<file path="src/rtl/dmem_arbiter.sv">
// dmem_arbiter: round-robin sharing of a dual-port data memory among NCORE cores,
// with same-address write conflicts between the two ports serialized.
module dmem_arbiter #(
  parameter int NCORE = 4,
  parameter int AW    = 32,
  parameter int DW    = 32
) (
  input  logic                clk,
  input  logic                rst_n,
  input  logic [NCORE-1:0]    req,
  input  logic [NCORE-1:0]    we,
  input  logic [NCORE*AW-1:0] addr,
  input  logic [NCORE*DW-1:0] wdata,
  output logic [NCORE-1:0]    ack,
  output logic [NCORE*DW-1:0] rdata,
  output logic                m_we1,
  output logic                m_we2,
  output logic [AW-1:0]       m_addr1,
  output logic [AW-1:0]       m_addr2,
  output logic [DW-1:0]       m_wdata1,
  output logic [DW-1:0]       m_wdata2,
  input  logic [DW-1:0]       m_rdata1,
  input  logic [DW-1:0]       m_rdata2
);
  localparam int PW = $clog2(NCORE);

  logic [PW-1:0]    rr_ptr_q, rr_ptr_d, g1, g2;
  logic [NCORE-1:0] ack_q, ack_d, elig;
  logic [AW-1:0]    a [NCORE];
  logic [DW-1:0]    wd [NCORE];
  logic [DW-1:0]    rd_q [NCORE];
  logic [DW-1:0]    rd_d [NCORE];
  logic             v1, v2;

  function automatic logic [PW-1:0] slot(input logic [PW-1:0] p, input int k);
    return PW'((int'(p) + k) % NCORE);
  endfunction

  for (genvar i = 0; i < NCORE; i++) begin : g_core
    assign a[i] = addr[i*AW +: AW];
    assign wd[i] = wdata[i*DW +: DW];
    assign rdata[i*DW +: DW] = rd_q[i];
  end

  assign elig = req & ~ack_q;
  assign ack  = ack_q;

  // Port 2 scans onward from g1; cores between rr_ptr and g1 are known ineligible.
  always_comb begin
    v1 = 1'b0;
    g1 = '0;
    v2 = 1'b0;
    g2 = '0;
    for (int k = 0; k < NCORE; k++)
      if (rst_n && !v1 && elig[slot(rr_ptr_q, k)]) begin
        v1 = 1'b1;
        g1 = slot(rr_ptr_q, k);
      end
    for (int k = 1; k < NCORE; k++)
      if (v1 && !v2 && elig[slot(g1, k)] &&
          !(a[slot(g1, k)] == a[g1] && (we[slot(g1, k)] || we[g1]))) begin
        v2 = 1'b1;
        g2 = slot(g1, k);
      end
  end

  assign m_we1    = v1 & we[g1];
  assign m_we2    = v2 & we[g2];
  assign m_addr1  = v1 ? a[g1]  : '0;
  assign m_addr2  = v2 ? a[g2]  : '0;
  assign m_wdata1 = v1 ? wd[g1] : '0;
  assign m_wdata2 = v2 ? wd[g2] : '0;

  always_comb begin
    ack_d    = '0;
    rd_d     = rd_q;
    rr_ptr_d = v1 ? slot(g1, 1) : rr_ptr_q;
    if (v1) begin
      ack_d[g1] = 1'b1;
      rd_d[g1]  = we[g1] ? rd_q[g1] : m_rdata1;
    end
    if (v2) begin
      ack_d[g2] = 1'b1;
      rd_d[g2]  = we[g2] ? rd_q[g2] : m_rdata2;
    end
  end

  always_ff @(posedge clk or negedge rst_n)
    if (!rst_n) begin
      rr_ptr_q <= '0;
      ack_q    <= '0;
      rd_q     <= '{default: '0};
    end else begin
      rr_ptr_q <= rr_ptr_d;
      ack_q    <= ack_d;
      rd_q     <= rd_d;
    end
endmodule
</file>
<file path="config.mk">
export PLATFORM = ihp-sg13g2
export DESIGN_NAME = dmem_arbiter
export DESIGN_NICKNAME = d
export VERILOG_FILES = /design/src/rtl/dmem_arbiter.sv
export SDC_FILE = /design/constraint.sdc
export NUM_CORES = 1
export LEC_CHECK = 0
export ABC_AREA = 1
export BUFFER_PORTS_ARGS = -buffer_cell sg13g2_buf_4
export CAP_MARGIN = 20
export CELL_PAD_IN_SITES_DETAIL_PLACEMENT = 0
export CELL_PAD_IN_SITES_GLOBAL_PLACEMENT = 1
export CORE_UTILIZATION = 40
export CTS_BUF_LIST = sg13g2_buf_4 sg13g2_buf_8 sg13g2_buf_16
export CTS_CLUSTER_DIAMETER = 120
export CTS_CLUSTER_SIZE = 4
export DETAILED_ROUTE_END_ITERATION = 12
export PLACE_DENSITY = 0.87
export REMOVE_ABC_BUFFERS = 1
export SLEW_MARGIN = 20
export SYNTH_ARGS = -nofsm -noshare
export SYNTH_HDL_FRONTEND = slang
export SYNTH_SLANG_ARGS = --single-unit
</file>
<file path="constraint.sdc">
create_clock -name clk -period 4.4 [get_ports clk]
set_input_delay 0.44 -clock clk [delete_from_list [all_inputs] [get_ports clk]]
set_output_delay 0.44 -clock clk [all_outputs]
set_load 0.01 [all_outputs]
</file>
==> flow_metrics.tcl <==
set metrics [dict create \
    synth_cell_types 31 \
    core-area_um2 77000 \
    syn_avg_cell_area_um2 10.9 \
    final_util_pct 57.0 \
    holdCritPathClass "register to register" \
    final-max-slew-violation-count 0 \
    pin_count 592 \
    hold_violations 0 \
    netlist_area_um2 31200 \
    place.detailed.hpwl_um 98900 \
    drt-wirelength-per-cell_um 31.7 \
    ys_ff_latch 134 \
    rows 73 \
    global_route_wire_length_before_repair_um 171000 \
    die_height_um 314 \
    well_tap_count 0 \
    initial_antenna_violation_count 0 \
    detail_route.vias_per_cell 6.41 \
    final_antenna_net_count 0 \
    critPathCaptureType "output port" \
    cts_tree "built" \
    synthFlopType "sg13g2_dfrbpq_1" \
    ys_seq_area_share_pct 21.0 \
    startpoint "rr_ptr_q[1]$_DFFE_PN0P_" \
    synth_area_leaders "sg13g2_nand2_1, sg13g2_dfrbpq_1, sg13g2_nand3_1" \
    worstReg2RegStart "rr_ptr_q[1]$_DFFE_PN0P_" \
    critical-path-top-cell-by-count "sg13g2_buf_1" \
    finalWirelength_um 119000 \
    cpMaxStageDelayCell "sg13g2_dfrbpq_1" \
    insertion_delay_ns 0.29 \
    period_minus_slack_ns 4.28 \
    reg2reg_depth 35 \
    timing_worst_setup_path_type "register to output port" \
    r2r-end "rdata[11]$_DFF_PN0_" \
    area_delta_synth_final_pct 40.6 \
    layout.cells.most_common_list "sg13g2_nand2_1, sg13g2_buf_4, sg13g2_nand3_1, sg13g2_buf_1, sg13g2_a22oi_1" \
    insertedDiodeCount 0 \
    clock_sinks 134 \
    fmax_mhz 233 \
    path_max_fanout 8 \
    violated_checks "fanout limit" \
    clkTransAtPathRegs_ns 0.02 \
    synth_warnings 1 \
    syn-instance-count 2852 \
    fin_worst_skew_ns 0.0156 \
    placement.cell_area_um2 39900 \
    drive_above_1_share_pct 27.2 \
    h-tree-depth 5 \
    critPathRequiredTime_ns 3.96 \
    final-setup-viol-count 0 \
    dr.pass1.iters 5 \
    synth_largest_area_cell "sg13g2_nand2_1" \
    floorplan.initialDensity_pct 40.5 \
    floorplan.die_area_um2 98800 \
    final_design_area_no_fill_um2 43900 \
    max-slew-margin-rel_pct 81.1 \
    clockRootBuffer "sg13g2_buf_16" \
    max_fanout_violation_count 1 \
    critical_path.endpoint "m_addr1[4]" \
    critical_path.max_stage_delay_ns 0.22 \
    cts_max_path_buffers 3 \
    drt_first_iter_violations 2017 \
    grt_start_max_net_pins 17 \
    critPathLaunchType "register" \
    run_status "finished with violations" \
    port_buffers 591 \
    grt_util_all_layers_pct 14.9 \
    tightestPinTransition_ns 0.473 \
    fin_nets 4068 \
    layout_setup_ws_ns 0.117 \
    post-route-drc-count 0 \
    dp_slack_ns -0.0807 \
    die_w_um 314 \
    setup_tns_ns 0 \
    first_global_vias 22800 \
    cts-buffers-inserted 49 \
    global_route.overflow_total 0 \
    ctsHoldBuffers 0 \
    worst-endpoint-arrival_ns 3.84 \
    layout_commonest_cell "sg13g2_nand2_1" \
    fin_crit_sh_pct 97.3 \
    place_congestion 0.680 \
    setup_repair_after_global_routing_missed_its_margin "yes" \
    post-synth-top-area-fraction_pct 21.9 \
    via_count 24000 \
    r2r_slack_ns 0.31 \
    cap_violations 0 \
]
[metrics by stage]
| stage | hold WS (ns) | std cells |
|---|---|---|
| 2_1_floorplan | 0.343 | 2622 |
| 3_3_place_gp | 0.353 | 3604 |
| 3_5_place_dp | 0.353 | 3607 |
| 4_1_cts | 0.359 | 3666 |
| 5_1_grt | 0.380 | 3742 |
| 6_report | 0.361 | 3742 |
[worst min-delay path by stage]
stage,startpoint,to,slack (ns),depth (start not counted)
after floorplan,rdata[11]$_DFF_PN0_,rdata[11]$_DFF_PN0_,0.34,2
after global placement,rdata[48]$_DFF_PN0_,rdata[48]$_DFF_PN0_,0.35,2
after detailed placement,rdata[78]$_DFF_PN0_,rdata[78]$_DFF_PN0_,0.35,2
after CTS,rdata[78]$_DFF_PN0_,rdata[78]$_DFF_PN0_,0.36,2
after global routing,rdata[110]$_DFF_PN0_,rdata[110]$_DFF_PN0_,0.38,2
final,rdata[78]$_DFF_PN0_,rdata[78]$_DFF_PN0_,0.36,2
[cell type report]
class,count,area (um^2)
fillers,4496,33100
multi-input cells,2347,20800
inverters,141,806
clock inverters,6,32.7
flip-flops and latches,134,6570
repair buffers,1065,13400
clock buffers,49,2220
[registers in the layout, summed over array words and instances (netlist names)]
register and count:
ack 4, rr_ptr_q 2, rdata 128
[synthesized netlist by cell type (2+ instances only)]
master	instances
sg13g2_nand2_1	942
sg13g2_nand3_1	409
sg13g2_a22oi_1	277
sg13g2_nor2_1	156
sg13g2_a21oi_1	153
sg13g2_inv_1	136
sg13g2_dfrbpq_1	134
sg13g2_nand2_2	100
sg13g2_o21ai_1	92
sg13g2_buf_1	72
sg13g2_buf_2	59
sg13g2_nand2b_1	58
sg13g2_xnor2_1	44
sg13g2_buf_4	41
sg13g2_buf_8	41
sg13g2_and2_1	37
sg13g2_nor2_2	19
sg13g2_buf_16	17
sg13g2_xor2_1	16
sg13g2_nor2b_1	12
sg13g2_nor3_1	7
sg13g2_a221oi_1	6
sg13g2_nand2b_2	6
sg13g2_a21o_1	4
sg13g2_nor2b_2	4
sg13g2_inv_2	3
sg13g2_inv_4	2
sg13g2_nand4_1	2
[worst max-delay path, delay by kind of cell (launching register included)]
kind,cells,cell delay [ns]
buffers and inverters,30,2.25
and+or+nand+nor,10,0.92
DFF,1,0.22
xor gates and xnor gates,1,0.15
[metal layers]
| layer | vias to the layer above | GRT usage [%] | wire length [um] |
|---|---|---|---|
| Metal5 | - | 0.0245 | 354 |
| Metal4 | 40 | 0.928 | 9310 |
| Metal3 | 1378 | 24.8 | 54900 |
| Metal2 | 11200 | 34.5 | 54100 |
| Metal1 | 11400 | - | - |
[what timing repair did]
| item | CTS | global route |
|---|---|---|
| setup endpoints to repair | 59 | 191 |
| pin swaps | 5 | 84 |
| gates resized for setup | 1 | 215 |
| setup buffers | 4 | 79 |
[kinds of logic after synthesis]
family / after synthesis / share of synthesized area, %
simple gates: 1754 / 45.5
compound gates: 533 / 17.3
buf+inv: 371 / 13.4
flops: 134 / 21.0
xor+xnor: 60 / 2.79
Power is not shown: default switching activity piles up to over one toggle a cycle in this logic, so the estimate is an artifact.
